==> src/rtl/iod_delay_line_ctrl_if.sv <==
// Command handshake and status bundle for iod_delay_line_ctrl.
// The controller connects to the slave modport; the command issuer connects to master.
interface iod_delay_line_ctrl_if;
  logic       CMD_VALID;
  logic       CMD_READY;
  logic [1:0] CMD_OP;
  logic [7:0] CMD_STEPS;
  logic       BUSY;
  logic       DONE;
  logic       ERR;
  logic [7:0] TAP_POS;

  modport master (
    output CMD_VALID, CMD_OP, CMD_STEPS,
    input  CMD_READY, BUSY, DONE, ERR, TAP_POS
  );

  modport slave (
    input  CMD_VALID, CMD_OP, CMD_STEPS,
    output CMD_READY, BUSY, DONE, ERR, TAP_POS
  );
endinterface

==> src/rtl/iod_delay_line_ctrl.sv <==
// IOD delay-line controller: load / step-up / step-down commands with spaced tap-move strobes.
// Optional tap tracking with saturation abort is enabled by defining IOD_DLY_TAP_TRACK_EN.
module iod_delay_line_ctrl #(
  parameter int unsigned MOVE_GAP = 4,
  parameter logic [7:0]  LOAD_VAL = 8'd1
) (
  input  logic                  FAB_CLK,
  input  logic                  ARST,
  iod_delay_line_ctrl_if.slave  cmd,
  output logic                  DELAY_LINE_MOVE_0,
  output logic                  DELAY_LINE_DIRECTION_0,
  output logic                  DELAY_LINE_LOAD_0,
  input  logic                  DELAY_LINE_OUT_OF_RANGE_0
);

  typedef enum logic [2:0] {IDLE, LOAD, SETUP, MOVE, GAP, FIN} state_t;

  // GAP lasts MOVE_GAP-1 cycles; the counter holds the cycles left after the current one.
  localparam logic [3:0] GAP_RELOAD = 4'(MOVE_GAP - 2);

  state_t     state;
  logic       ready_q;
  logic       busy_q;
  logic       done_q;
  logic       err_q;
  logic       move_q;
  logic       load_q;
  logic       dir_q;
  logic       oor_q;
  logic [7:0] steps_left;
  logic [3:0] gap_cnt;
  logic       sat_hit;

`ifdef IOD_DLY_TAP_TRACK_EN
  logic [7:0] tap_q;

  // The next move in the latched direction would push the tap past an end stop.
  assign sat_hit     = dir_q ? (tap_q == 8'hFF) : (tap_q == 8'h00);
  assign cmd.TAP_POS = tap_q;
`else
  logic unused_load_val;

  assign sat_hit         = 1'b0;
  assign cmd.TAP_POS     = '0;
  assign unused_load_val = ^LOAD_VAL;
`endif

  assign cmd.CMD_READY              = ready_q;
  assign cmd.BUSY                   = busy_q;
  assign cmd.DONE                   = done_q;
  assign cmd.ERR                    = err_q;
  assign DELAY_LINE_MOVE_0          = move_q;
  assign DELAY_LINE_LOAD_0          = load_q;
  assign DELAY_LINE_DIRECTION_0     = dir_q;

  always_ff @(posedge FAB_CLK or posedge ARST) begin
    if (ARST) begin
      state      <= IDLE;
      ready_q    <= 1'b1;
      busy_q     <= 1'b0;
      done_q     <= 1'b0;
      err_q      <= 1'b0;
      move_q     <= 1'b0;
      load_q     <= 1'b0;
      dir_q      <= 1'b0;
      oor_q      <= 1'b0;
      steps_left <= '0;
      gap_cnt    <= '0;
`ifdef IOD_DLY_TAP_TRACK_EN
      tap_q      <= LOAD_VAL;
`endif
    end else begin
      oor_q  <= DELAY_LINE_OUT_OF_RANGE_0;
      done_q <= 1'b0;
      err_q  <= 1'b0;
      move_q <= 1'b0;
      load_q <= 1'b0;

      unique case (state)
        IDLE: begin
          if (cmd.CMD_VALID) begin
            ready_q <= 1'b0;
            busy_q  <= 1'b1;
            case (cmd.CMD_OP)
              2'b00: begin
                state  <= LOAD;
                load_q <= 1'b1;
              end
              2'b01, 2'b10: begin
                dir_q      <= (cmd.CMD_OP == 2'b01);
                steps_left <= cmd.CMD_STEPS;
                if (cmd.CMD_STEPS == '0) begin
                  state  <= FIN;
                  done_q <= 1'b1;
                end else begin
                  state <= SETUP;
                end
              end
              default: begin
                state  <= FIN;
                done_q <= 1'b1;
                err_q  <= 1'b1;
              end
            endcase
          end
        end

        LOAD: begin
          state  <= FIN;
          done_q <= 1'b1;
`ifdef IOD_DLY_TAP_TRACK_EN
          tap_q  <= LOAD_VAL;
`endif
        end

        SETUP: begin
          if (sat_hit) begin
            state  <= FIN;
            done_q <= 1'b1;
            err_q  <= 1'b1;
          end else begin
            state  <= MOVE;
            move_q <= 1'b1;
          end
        end

        MOVE: begin
          state   <= GAP;
          gap_cnt <= GAP_RELOAD;
          if (steps_left != '0) steps_left <= steps_left - 8'd1;
`ifdef IOD_DLY_TAP_TRACK_EN
          if (dir_q) begin
            if (tap_q != 8'hFF) tap_q <= tap_q + 8'd1;
          end else begin
            if (tap_q != 8'h00) tap_q <= tap_q - 8'd1;
          end
`endif
        end

        // Out-of-range takes priority over the gap count so an abort never waits out the gap.
        GAP: begin
          if (oor_q) begin
            state  <= FIN;
            done_q <= 1'b1;
            err_q  <= 1'b1;
          end else if (gap_cnt != '0) begin
            gap_cnt <= gap_cnt - 4'd1;
          end else if (steps_left == '0) begin
            state  <= FIN;
            done_q <= 1'b1;
          end else if (sat_hit) begin
            state  <= FIN;
            done_q <= 1'b1;
            err_q  <= 1'b1;
          end else begin
            state  <= MOVE;
            move_q <= 1'b1;
          end
        end

        FIN: begin
          state   <= IDLE;
          ready_q <= 1'b1;
          busy_q  <= 1'b0;
        end

        default: begin
          state   <= IDLE;
          ready_q <= 1'b1;
          busy_q  <= 1'b0;
        end
      endcase
    end
  end

endmodule

==> src/flat_wrapper.sv <==
// flat-port wrapper written by rule: the top's interface ports become plain ports
module iod_delay_line_ctrl_flat 
#(
  parameter int unsigned MOVE_GAP = 4,
  parameter logic [7:0]  LOAD_VAL = 8'd1
)
  (FAB_CLK, ARST, DELAY_LINE_MOVE_0, DELAY_LINE_DIRECTION_0, DELAY_LINE_LOAD_0, DELAY_LINE_OUT_OF_RANGE_0, cmd_CMD_VALID, cmd_CMD_OP, cmd_CMD_STEPS, cmd_CMD_READY, cmd_BUSY, cmd_DONE, cmd_ERR, cmd_TAP_POS);
  iod_delay_line_ctrl_if cmd_i ();
  input  logic FAB_CLK;
  input  logic ARST;
  output logic DELAY_LINE_MOVE_0;
  output logic DELAY_LINE_DIRECTION_0;
  output logic DELAY_LINE_LOAD_0;
  input  logic DELAY_LINE_OUT_OF_RANGE_0;
  input wire logic [$bits(cmd_i.CMD_VALID)-1:0] cmd_CMD_VALID;
  input wire logic [$bits(cmd_i.CMD_OP)-1:0] cmd_CMD_OP;
  input wire logic [$bits(cmd_i.CMD_STEPS)-1:0] cmd_CMD_STEPS;
  output wire logic [$bits(cmd_i.CMD_READY)-1:0] cmd_CMD_READY;
  output wire logic [$bits(cmd_i.BUSY)-1:0] cmd_BUSY;
  output wire logic [$bits(cmd_i.DONE)-1:0] cmd_DONE;
  output wire logic [$bits(cmd_i.ERR)-1:0] cmd_ERR;
  output wire logic [$bits(cmd_i.TAP_POS)-1:0] cmd_TAP_POS;
  assign cmd_i.CMD_VALID = cmd_CMD_VALID;
  assign cmd_i.CMD_OP = cmd_CMD_OP;
  assign cmd_i.CMD_STEPS = cmd_CMD_STEPS;
  assign cmd_CMD_READY = cmd_i.CMD_READY;
  assign cmd_BUSY = cmd_i.BUSY;
  assign cmd_DONE = cmd_i.DONE;
  assign cmd_ERR = cmd_i.ERR;
  assign cmd_TAP_POS = cmd_i.TAP_POS;
  iod_delay_line_ctrl #(.MOVE_GAP(MOVE_GAP), .LOAD_VAL(LOAD_VAL)) u_core (.FAB_CLK(FAB_CLK), .ARST(ARST), .cmd(cmd_i), .DELAY_LINE_MOVE_0(DELAY_LINE_MOVE_0), .DELAY_LINE_DIRECTION_0(DELAY_LINE_DIRECTION_0), .DELAY_LINE_LOAD_0(DELAY_LINE_LOAD_0), .DELAY_LINE_OUT_OF_RANGE_0(DELAY_LINE_OUT_OF_RANGE_0));
endmodule
==> config.mk <==
export PLATFORM = ihp-sg13g2
export DESIGN_NAME = iod_delay_line_ctrl_flat
export DESIGN_NICKNAME = d
export VERILOG_FILES = /design/src/rtl/iod_delay_line_ctrl_if.sv /design/src/rtl/iod_delay_line_ctrl.sv /design/src/flat_wrapper.sv
export SDC_FILE = /design/constraint.sdc
export NUM_CORES = 1
export LEC_CHECK = 0
export BUFFER_PORTS_ARGS = -buffer_cell sg13g2_buf_2
export CAP_MARGIN = 15
export CORE_ASPECT_RATIO = 0.75
export CORE_MARGIN = 30
export CORE_UTILIZATION = 45
export CTS_CLUSTER_DIAMETER = 150
export DETAILED_ROUTE_END_ITERATION = 12
export HOLD_SLACK_MARGIN = 0.05
export PLACE_DENSITY = 0.65
export SYNTH_ARGS = -nofsm -noshare
export SYNTH_HDL_FRONTEND = slang
export SYNTH_SLANG_ARGS = --single-unit
==> constraint.sdc <==
create_clock -name FAB_CLK -period 2.8 [get_ports FAB_CLK]
set_input_delay 0.56 -clock FAB_CLK [delete_from_list [all_inputs] [get_ports FAB_CLK]]
set_output_delay 0.56 -clock FAB_CLK [all_outputs]
set_load 0.01 [all_outputs]
# Yosys cells after proc, flatten, opt, wreduce, memory -nomap -nowiden
# Cells that the tools add are included.
word_totals:
  reg_bits: 23
  latchBits: 0
  ramBits: 0
  romBits: 0
  input_bits: 14
  n_memories: 0
classes:
  add_sub_neg: 2
  mul: 0
  div: 0
  order_cmp: 0
  n_eq_ne: 12
  n_shift: 0
  muxes: 36
  bitwise: 1
  n_reduce_logical: 16
ops:
  columns: ["op", "n"]
  rows:
  - ["$mux 8", 3]
  - ["$logic_not 8->1", 2]
  - ["$mux 1", 16]
  - ["$pmux 8 s2", 1]
  - ["$mux 3", 5]
  - ["$pmux 3 s5", 1]
  - ["$pmux 1 s2", 5]
  - ["$mux 4", 2]
  - ["$pmux 4 s2", 1]
  - ["$reduce_bool 8->1", 1]
  - ["$sub 8x1->8 const B", 1]
  - ["$eq 3x2->1 const B", 2]
  - ["$ne 2x1->1 const B", 3]
  - ["$pmux 3 s2", 1]
  - ["$reduce_and 3->1", 2]
  - ["$ne 2x2->1 const B", 2]
  - ["$reduce_and 2->1", 2]
  - ["$reduce_and 4->1", 1]
  - ["$reduce_bool 2->1", 2]
  - ["$reduce_bool 4->1", 1]
  - ["$reduce_or 4->1", 1]
  - ["$sub 4x1->4 const B", 1]
  - ["$eq 3x1->1 const B", 1]
  - ["$eq 3x3->1 const B", 1]
  - ["other kinds (9)", 9]

# Longest topological paths before layout
# Gate-level depths: netlist (run 1).
logic_depth:
  depth_word: 5
  ltp_mapped: 8

# Worst setup path before layout (run 1)
# Ideal clock, no wire load.
synth_path:
  path_type: "in2reg"
  startpoint: "input port cmd_CMD_STEPS[2]"
  endpoint: "register u_core.state[0]"
  t_arrival_ps: 1176
  t_required_ps: 2680
  setup_slack_ps: 1504
  stages: 5
  cell_sequence: "nor4_1 nand2_1 a21oi_1 nand2b_1 and4_1"
synth_via:
  elab_chain_cells: 5
synth_rtl:
  columns: ["element", "line", "source"]
  rows:
  - ["start, declared", "flat_wrapper.sv:17", "input wire logic [$bits(cmd_i.CMD_STEPS)-1:0] cmd_CMD_STEPS;"]
  - ["$logic_not 8->1", "iod_delay_line_ctrl.sv:92", "if (cmd.CMD_STEPS == '0) begin"]
  - ["$mux 3", "iod_delay_line_ctrl.sv:92", null]
  - ["$pmux 3 s2", "iod_delay_line_ctrl.sv:84", "case (cmd.CMD_OP)"]
  - ["$mux 3", "iod_delay_line_ctrl.sv:81", "if (cmd.CMD_VALID) begin"]
  - ["$pmux 3 s5", "iod_delay_line_ctrl.sv:79", "unique case (state)"]
  - ["end signal, assigned", "iod_delay_line_ctrl.sv:86", "state <= LOAD;"]
  - ["end signal, assigned", "iod_delay_line_ctrl.sv:93", "state <= FIN;"]
  - ["end signal, assigned", "iod_delay_line_ctrl.sv:96", "state <= SETUP;"]
  - ["end, declared", "iod_delay_line_ctrl.sv:21", "state_t state;"]
# No other way between the ends. The select of a mux whose other input is x is not followed.
# A chain may end at the register's enable or synchronous reset.

# Worst setup path after layout (run 1)
layout_path:
  startpoint: "input port cmd_CMD_OP[1]"
  endpoint: "register u_core.steps_left[0]"
layout_via:
  elab_chain_cells: 4
  word_cells_on_any_way: 5
layout_rtl:
  columns: ["element", "line", "source"]
  rows:
  - ["start, declared", "flat_wrapper.sv:16", "input wire logic [$bits(cmd_i.CMD_OP)-1:0] cmd_CMD_OP;"]
  - ["$eq 2x2->1 or $eq 2x1->1 (tied branches)", "iod_delay_line_ctrl.sv:84", null]
  - ["$reduce_or 2->1 (*)", "iod_delay_line_ctrl.sv:84", null]
  - ["$ne 2x1->1 (no source line) (*)", null, null]
  - ["$reduce_and 4->1 (no source line) (*)", null, null]
  - ["end signal, assigned", "iod_delay_line_ctrl.sv:91", "steps_left <= cmd.CMD_STEPS;"]
  - ["end signal, assigned", "iod_delay_line_ctrl.sv:130", "if (steps_left != '0) steps_left <= steps_left - 8'd1;"]
  - ["end, declared", "iod_delay_line_ctrl.sv:30", "logic [7:0] steps_left;"]
# Every way passes the cells marked *; elsewhere a longest branch is shown, timed or not.

==> qor.yml, run 1 <==
clocking:
  clk_pin_slew_worst_paths_ns: 0.05
  cts_hold_buf: 0
  cts_setup_buffers: 0
  htree_levels: 2
  clock_path_buffers: 2
  ctsResizeCount: 0
  clk_latency_ns: 0.19
  numCtsBuffers: 5
  cts_sinks: 23
  cts_tree: "built"
  clock-root-buffer: "buf_4"
sta:
  drv_fanout: 0
  period_minus_slack_ns: 1.47
  slew_headroom_pct: 84.2
  finalSetupTns_ns: 0
  timing.final.crit_share_pct: 52.6
  hold_violations: 0
  rsz0062_at_grt: "false"
  max_freq_mhz: 679
  slew_violations: 0
  worst_hold_slack_ns: 0.295
  worstMarginPinSlew_ns: 0.396
  setup_viol: 0
  fin_skew_ns: 0.00395
synthesis:
  synthTopCellsByCount: "o21ai_1, dfrbpq_1, nor2_1"
  synth_top_area_cell: "dfrbpq_1"
  synth_most_common_cell: "o21ai_1"
  yosysTopAreaCellShare_pct: 47.7
  synth.cell_area_um2: 2360
  ys_ff_latch: 23
  synth_area_leaders: "dfrbpq_1, o21ai_1, a21oi_1"
  ys_types: 28
  ys.warnings.count: 1
  syn_inst: 159
  synth_ff_type: "dfrbpq_1"
  ys_seq_area_share_pct: 47.7
  syn_avg_cell_area_um2: 14.9
routing:
  finalWirelength_um: 4680
  wl_metal4_um: 122
  metal3_length_um: 2380
  dr.pass1.iters: 4
  routed_via_density: 6.40
  drt-metal2-wl_um: 2180
  drc: 0
  routedWlPerCell_um: 25.2
  vias: 1190
  drtAntennaViolNets: 0
  first_iter_violations: 110
floorplanning:
  die_x_um: 144
  core.rowCount: 16
  tap-cell-count: 0
  dieArea_um2: 17600
  core_um2: 5020
  ios: 29
  initial_core_util_pct: 47.0
  die_h_um: 123
critical_path:
  worstReg2RegEnd: "u_core.steps_left[0]"
  start_kind: "input port"
  cp.required_ns: 2.88
  crit_arrival_ns: 1.56
  ff2ff_path_depth: 6
  endpoint_kind: "register"
  criticalPathCategory: "in2reg"
  crit_path_max_fanout: 8
  setup.reg_to_reg.worst_slack_ns: 1.33
  r2r_start: "u_core.steps_left[0]"
  worstSetupStartpoint: "cmd_CMD_OP[1]"
placed_design:
  dpl.hpwl_um: 3790
  port_buffers: 20
  dp_cells: 180
  gp_congestion: 0.542
global_route:
  busiest_layer: "Metal2"
  grt_use_metal2_pct: 8.07
  grt_util_metal3_pct: 6.57
  grt_util_metal4_pct: 0
  grt_max_degree: 9
  grt_pass1_wl_um: 7030
  grt_pass1_vias: 1131
  overflow: 0
  antenna_found_initial: 0
  grtUsageTotal_pct: 3.64
finish:
  drive_gt1_share_pct: 15.6
  syn_to_final_growth_pct: 10.2
  largest_reg_flops: 8
  antenna_cells: 0
  instances_no_fill: 186
  nets: 201
  largest_register: "u_core.steps_left"
  largest_registers: "u_core.steps_left x8, u_core.gap_cnt x4, u_core.state x3"
power:
  finalPower_mw: 1.16
  leakagePower_nw: 159
  vdd_drop_max_mv: 3.30
  pwr_density_cell_nw_per_um2: 444
min_path:
  hold_end: "u_core.gap_cnt[3]"
  hold_path_depth: 1
  worst_hold_startpoint: "u_core.gap_cnt[3]"
  hold_class: "reg2reg"
flow_run:
  maxCapViolCount: 0
outcome:
  status: "completed"
[power by group]
group	switching (mW)	internal [mW]
logic	0.189	0.139
clock network	0.0687	0.0668
registers	0.0737	0.619
[logic make-up after synthesis]
| family | after synthesis | synth area share, % |
|---|---|---|
| xor+xnor | 1 | 0.614 |
| simple gates | 64 | 24.8 |
| compound gates | 47 | 19.2 |
| buf+inv | 23 | 7.37 |
| other cells | 1 | 0.307 |
| flops | 23 | 47.7 |
[worst max-delay path, cell delays in order]
cell and delay, ns:
buf_2 0.09, xor2_1 0.20, a22oi_1 0.26, buf_1 0.20
a21o_1 0.14, a21o_1 0.11
[layout by cell type, fill, tap and decap left out, drive strengths merged]
master  netlist  layout
buf          13      32
o21ai        26      26
dfrbpq       23      23
nor2         14      14
a21oi        13      13
nand2        12      12
inv          10      11
and2         10      10
tielo         1       8
nor4          6       6
nor3          6       6
a21o          5       5
nand2b        4       4
nand3         3       3
or4           2       2
nand4         2       2
a22oi         2       2
or2           2       2
nor2b         1       1
xor2          1       1
or3           1       1
and4          1       1
a221oi        1       1
[metal layers]
layer	up-vias	share of wire, %
Metal5	-	0
Metal4	0	2.6
Metal3	39	51
Metal2	543	47
Metal1	608	-
[how the worst max path moves through the flow]
stage,end,cells after the start
6_report,u_core.steps_left[0],6
5_1_grt,u_core.steps_left[0],6
4_1_cts,u_core.steps_left[0],6
3_5_place_dp,u_core.steps_left[0],6
3_3_place_gp,u_core.steps_left[0],6
2_1_floorplan,u_core.state[0],5
[area by class of cell]
cell class	count	area [um2]
clock buffer	5	72.6
inverter	10	54.4
sequential	23	1130
clock inverter	1	5.44
fill	299	2420
timing repair buffer	27	232
multi-input combinational	112	1050
tie	8	58.1
[stage by stage]
stage / util [%] / setup WS [ns] / area [um2]
2_1_floorplan: - / 1.50 / 2410
3_3_place_gp: 50.3 / 1.16 / 2530
3_5_place_dp: 50.3 / 1.14 / 2530
4_1_cts: 51.8 / 1.34 / 2600
5_1_grt: 51.8 / 1.23 / 2600
6_report: 51.8 / 1.33 / 2600
No activity file was read; power rests on OpenSTA's default activity.
==> run 2, diff against run 1 <==
==> constraint.sdc (replaced) <==
create_clock -name FAB_CLK -period 1.5 [get_ports FAB_CLK]
set_input_delay 0.3 -clock FAB_CLK [delete_from_list [all_inputs] [get_ports FAB_CLK]]
set_output_delay 0.3 -clock FAB_CLK [all_outputs]
set_load 0.01 [all_outputs]
==> qor.yml, run 2 (synthesis gave the netlist of run 1 again) <==
outcome:
  status: "completed"
sta:
  slew_violations: 0  # unchanged
  max_freq_mhz: 814
  hold_violations: 0  # unchanged
  worstMarginPinSlew_ns: 0.326  # -0.0698 ns
  period_minus_slack_ns: 1.23
  slew_headroom_pct: 87.0  # +2.8 points
  setup_viol: 0  # unchanged
  fin_skew_ns: 0.00592  # +0.00197 ns
  finalSetupTns_ns: 0  # unchanged
  worst_hold_slack_ns: 0.198  # -0.0971 ns
  timing.final.crit_share_pct: 81.9
  rsz0062_at_grt: "false"
  drv_fanout: 0  # unchanged
critical_path:
  worstReg2RegEnd: "u_core.state[1]"
  worstSetupStartpoint: "u_core.state[1]"
  endpoint_kind: "register"
  cp.required_ns: 1.54  # -1.34 ns
  setup.reg_to_reg.worst_slack_ns: 0.27  # -1.06 ns
  ff2ff_path_depth: 5  # -1
  endpoint: "u_core.state[1]"
  criticalPathCategory: "reg2reg"
  start_kind: "register"
  r2r_start: "u_core.state[1]"
  crit_arrival_ns: 1.26  # -0.30 ns
  crit_path_max_fanout: 7  # -1
power:
  vdd_drop_max_mv: 6.95  # +110%
  switching_share_pct: 28.4  # -0.20 points
  switchingPower_mw: 0.617  # +86%
  leakagePower_nw: 157  # -1.6%
  p_int_mw: 1.55  # +88%
  clock_power_share_pct: 11.5  # -0.2 points
  seq_power_share_pct: 59.5  # -0.4 points
  comb_power_share_pct: 29.0  # +0.6 points
  pwr_density_cell_nw_per_um2: 823  # +85%
finish:
  largest_register: "u_core.steps_left"
  fill_cells: 307  # +2.7%
  nets: 205  # +2.0%
  antenna_cells: 0  # unchanged
  largest_registers: "u_core.steps_left x8, u_core.gap_cnt x4, u_core.state x3"
  syn_to_final_growth_pct: 11.6
  largest_reg_flops: 8  # unchanged
  drive_gt1_share_pct: 16.3  # +0.72 points
  final_cell_mix: "o21ai_1, dfrbpq_1, buf_2, nor2_1, a21oi_1"
  layout_commonest_cell: "o21ai_1"
floorplanning:
  core.rowCount: 16  # unchanged
  core_um2: 5020  # unchanged
  dieArea_um2: 17600  # unchanged
  die_x_um: 144  # unchanged
  initial_core_util_pct: 47.0  # unchanged
  ios: 29  # unchanged
  die_h_um: 123  # unchanged
  tap-cell-count: 0  # unchanged
routing:
  drc: 0  # unchanged
  routed_via_density: 6.15  # -3.8%
  routedWlPerCell_um: 24.9  # -1.1%
  vias: 1169  # -1.8%
  dr.pass1.iters: 4  # unchanged
  finalWirelength_um: 4730  # +1.0%
  drtAntennaViolNets: 0  # unchanged
  first_iter_violations: 73  # -34%
placed_design:
  port_buffers: 20  # unchanged
  dpl.hpwl_um: 3850  # +1.6%
  gp_congestion: 0.546  # +0.85%
clocking:
  clk_pin_slew_worst_paths_ns: 0.04  # about the same
  cts_sinks: 23  # unchanged
  clock-root-buffer: "buf_4"
  clock_path_buffers: 2  # unchanged
  numCtsBuffers: 5  # unchanged
  cts_tree: "built"
  clk_latency_ns: 0.19  # about the same
  htree_levels: 2  # unchanged
global_route:
  grt_util_metal4_pct: 0  # unchanged
  grtUsageTotal_pct: 3.63  # -0.0056 points
  grt_max_degree: 9  # unchanged
  busiest_layer: "Metal2"
  grt_util_metal3_pct: 6.55  # -0.020 points
  grt_use_metal2_pct: 8.07  # unchanged
  grt_pass1_vias: 1179  # +4.2%
  grt_pass1_wl_um: 7260  # +3.3%
  overflow: 0  # unchanged
  antenna_found_initial: 0  # unchanged
min_path:
  hold_class: "in2reg"
flow_run:
  maxCapViolCount: 0  # unchanged
## run 2: worst min-delay path by stage
stage	cells after the start	end	slack (ns)	start
finish	1	u_core.oor_q	0.20	DELAY_LINE_OUT_OF_RANGE_0
global route	1	u_core.oor_q	0.18	DELAY_LINE_OUT_OF_RANGE_0
CTS	1	u_core.oor_q	0.19	DELAY_LINE_OUT_OF_RANGE_0
detailed placement	1	u_core.gap_cnt[3]	0.28	u_core.gap_cnt[3]
global placement	1	u_core.gap_cnt[3]	0.28	u_core.gap_cnt[3]
floorplan	1	u_core.gap_cnt[3]	0.26	u_core.gap_cnt[3]
## run 2: cell type report
cell class	instances	area, um2	area share (%)
clock inverter	1	5.44	0.206
tie	8	58.1	2.20
inverter	10	54.4	2.06
sequential	23	1130	42.7
timing repair buffer	31	265	10.0
clock buffer	5	72.6	2.75
multi-input combinational	112	1050	40.0
## run 2: per-layer routing
metal,wire length [um],up-vias
Metal2,2240,522
Metal5,5,-
Metal4,89,2
Metal1,-,615
Metal3,2390,30
## run 2: through the flow
step                      utilization (%)  worst slack (ns)  cells  power, mW  area, um2
final                                52.5             0.272    190       2.17       2640
after floorplan                         -             0.378    166       1.74       2410
after global placement               50.8             0.193    183       1.89       2550
after detailed placement             50.8             0.134    183       1.92       2550
after global routing                 52.5             0.153    190       2.29       2640
after CTS                            52.3             0.127    189       2.17       2630
## run 2: critical path, stage by stage (launching register included)
cell	delay (ns)
dfrbpq_1	0.24
nor2_1	0.20
nand3_1	0.19
nand2b_1	0.16
a21o_1	0.14
a221oi_1	0.14
## run 2: timing repair
item                       4_1_cts  5_1_grt
hold endpoints to repair         0        0
resized for setup                0        0
hold buffers                     0        0
setup endpoints to repair        0        1
setup buffers                    0        1
## run 2: power groups by stage
stage | clock [mW] | combinational (mW) | sequential [mW]
floorplan | 0 | 0.473 | 1.27
global placement | 0 | 0.603 | 1.29
detailed placement | 0 | 0.615 | 1.30
CTS | 0.262 | 0.622 | 1.29
global route | 0.281 | 0.703 | 1.31
finish | 0.249 | 0.630 | 1.29
==> run 3, diff against run 2 <==
--- a/config.mk
+++ b/config.mk
@@ -13,7 +13,7 @@
 export CTS_CLUSTER_DIAMETER = 150
 export DETAILED_ROUTE_END_ITERATION = 12
 export HOLD_SLACK_MARGIN = 0.05
-export PLACE_DENSITY = 0.65
+export PLACE_DENSITY = 0.68
 export SYNTH_ARGS = -nofsm -noshare
 export SYNTH_HDL_FRONTEND = slang
 export SYNTH_SLANG_ARGS = --single-unit
==> constraint.sdc (replaced) <==
create_clock -name FAB_CLK -period 0.99 [get_ports FAB_CLK]
set_input_delay 0.198 -clock FAB_CLK [delete_from_list [all_inputs] [get_ports FAB_CLK]]
set_output_delay 0.198 -clock FAB_CLK [all_outputs]
set_load 0.01 [all_outputs]
==> qor.yml, run 3 (synthesis gave the netlist of run 1 again) <==
global_route:
  antenna_found_initial: 0  # unchanged
  grt_pass1_vias: 1350  # +15%
  grtUsageTotal_pct: 4.14  # +0.51 points
  grt_max_degree: 8  # -1
  grt_pass1_wl_um: 8290  # +14%
  overflow: 0  # unchanged
min_path:
  hold_class: "in2reg"
  worst_hold_startpoint: "DELAY_LINE_OUT_OF_RANGE_0"
  hold_end: "u_core.oor_q"
  hold_path_depth: 1  # unchanged
placed_design:
  placedInstanceArea_um2: 2830  # +11%
  dp_cells: 218  # +19%
  gp_congestion: 0.545  # -0.24%
  dpl.hpwl_um: 4170  # +8.4%
  port_buffers: 20  # unchanged
power:
  comb_power_share_pct: 35.8  # +6.8 points
  finalPower_mw: 3.64  # +68%
  pwr_density_cell_nw_per_um2: 1210  # +47%
  switching_share_pct: 29.6  # +1.1 points
  leakagePower_nw: 139  # -11%
  p_int_mw: 2.56  # +65%
  vdd_drop_max_mv: 11.8  # +70%
  seq_power_share_pct: 53.1  # -6.4 points
  switchingPower_mw: 1.08  # +74%
  clock_power_share_pct: 11.1  # -0.4 points
clocking:
  htree_levels: 2  # unchanged
  clock_path_buffers: 2  # unchanged
  clock-root-buffer: "buf_4"
  clk_pin_slew_worst_paths_ns: 0.05  # about the same
  clk_latency_ns: 0.20  # about the same
  cts_sinks: 23  # unchanged
  cts_tree: "built"
  cts_hold_buf: 0  # unchanged
  numCtsBuffers: 5  # unchanged
floorplanning:
  initial_core_util_pct: 47.0  # unchanged
  core.rowCount: 16  # unchanged
  tap-cell-count: 0  # unchanged
  die_h_um: 123  # unchanged
  dieArea_um2: 17600  # unchanged
  ios: 29  # unchanged
  core_um2: 5020  # unchanged
  die_x_um: 144  # unchanged
routing:
  routedWlPerCell_um: 23.9  # -4.1%
  drtAntennaViolNets: 0  # unchanged
  first_iter_violations: 60  # -18%
  vias: 1371  # +17%
  routed_via_density: 5.99  # -2.7%
  dr.pass1.iters: 4  # unchanged
  finalWirelength_um: 5460  # +16%
  drc: 0  # unchanged
critical_path:
  endpoint_kind: "register"
  crit_path_max_fanout: 6  # -1
  cp.required_ns: 1.06  # -0.48 ns
  worstReg2RegEnd: "u_core.steps_left[1]"
  start_kind: "register"
  setup.reg_to_reg.worst_slack_ns: -0.11  # -0.38 ns
  crit_arrival_ns: 1.17  # -0.09 ns
  r2r_start: "u_core.steps_left[1]"
  ff2ff_path_depth: 6  # +1
  criticalPathCategory: "reg2reg"
sta:
  hold_violations: 0  # unchanged
  timing.final.crit_share_pct: 111  # +29 points
  period_minus_slack_ns: 1.10  # -0.128 ns
  slew_headroom_pct: 92.4  # +5.4 points
  rsz0062_at_grt: "true"
  max_freq_mhz: 909  # +12%
  slew_violations: 0  # unchanged
  drv_fanout: 0  # unchanged
  worstMarginPinSlew_ns: 0.191  # -0.136 ns
  setup_viol: 9  # +9
  layout_setup_ws_ns: -0.111  # -0.382 ns
  fin_skew_ns: 0.00585  # -0.0000740 ns
  finalSetupTns_ns: -0.733  # -0.733 ns
finish:
  layout_commonest_cell: "buf_1"
  drive_gt1_share_pct: 20.5  # +4.2 points
  syn_to_final_growth_pct: 26.9
  antenna_cells: 0  # unchanged
  final_util_pct: 59.7  # +7.2 points
  final_cell_mix: "buf_1, buf_2, o21ai_1, dfrbpq_1, nor2_1"
  largest_register: "u_core.steps_left"
  nets: 243  # +19%
  largest_reg_flops: 8  # unchanged
  largest_registers: "u_core.steps_left x8, u_core.gap_cnt x4, u_core.state x3"
  instances_no_fill: 229  # +21%
  fill_cells: 289  # -5.9%
  final_area_um2: 3000  # +14%
outcome:
  violations: "negative setup slack"
  status: "complete, but fails checks"
flow_run:
  maxCapViolCount: 0  # unchanged
run 3: changes by cell type in the layout (fill, tap and decap cells not counted), moves of 2 or more:
cell      previous run  this run
buf_1                9        41
buf_2               22        27
dfrbpq_1            23        19
dfrbpq_2             0         4
nor4_1               6         4
nor4_2               0         2
run 3: what timing repair did:
action,4_1_cts,5_1_grt
pin swaps,4,6
setup buffers,1,4
gates resized for setup,4,5
endpoints found under the setup margin,11,16
run 3: power groups by stage:
stage / Clock (mW) / Combinational (mW) / Sequential, mW
2_1_floorplan: 0 / 0.718 / 1.93
3_3_place_gp: 0 / 1.13 / 1.90
3_5_place_dp: 0 / 1.18 / 1.92
4_1_cts: 0.414 / 1.21 / 1.91
5_1_grt: 0.449 / 1.44 / 1.96
6_report: 0.403 / 1.30 / 1.93
run 3: metal layers:
metal	part of all wire (%)	track usage [%]	routed length, um	vias to the layer above
Metal1	-	-	-	697
Metal2	50	9.89	2750	636
Metal4	3.6	0.0249	194	0
Metal3	46	6.88	2520	38
Metal5	0	0	0	-
run 3: worst max path at each step:
| stage | start | to | slack (ns) | cells past startpoint |
|---|---|---|---|---|
| finish | u_core.steps_left[1] | u_core.steps_left[1] | -0.11 | 6 |
| global route | u_core.steps_left[0] | u_core.steps_left[3] | -0.17 | 6 |
| CTS | u_core.steps_left[3] | u_core.steps_left[1] | -0.11 | 6 |
| detailed placement | u_core.steps_left[3] | u_core.steps_left[1] | -0.09 | 6 |
| global placement | cmd_CMD_STEPS[2] | u_core.state[0] | -0.1 | 7 |
| floorplan | u_core.steps_left[1] | u_core.steps_left[3] | -0.09 | 6 |
run 3: cell type report:
class / count / area [um2] / area share [%]
Sequential cell: 23 / 1130 / 37.8
Multi-Input combinational cell: 112 / 1090 / 36.4
Timing Repair Buffer: 69 / 573 / 19.1
Clock buffer: 6 / 79.8 / 2.66
Tie cell: 8 / 58.1 / 1.94
Inverter: 10 / 54.4 / 1.82
Clock inverter: 1 / 5.44 / 0.182
run 3: critical path, stage by stage (launching register included):
cell and delay [ns]:
dfrbpq_2 0.19, or4_1 0.21, nand2b_2 0.12, a22oi_1 0.17, buf_2 0.16, o21ai_1 0.08
o21ai_1 0.05
run 3: per-stage QoR:
stage	setup WS, ns	hold WS (ns)
4_1_cts	-0.107	0.0790
3_5_place_dp	-0.0893	0.285
6_report	-0.111	0.0843
2_1_floorplan	-0.0896	0.230
5_1_grt	-0.172	0.0659
3_3_place_gp	-0.0965	0.276
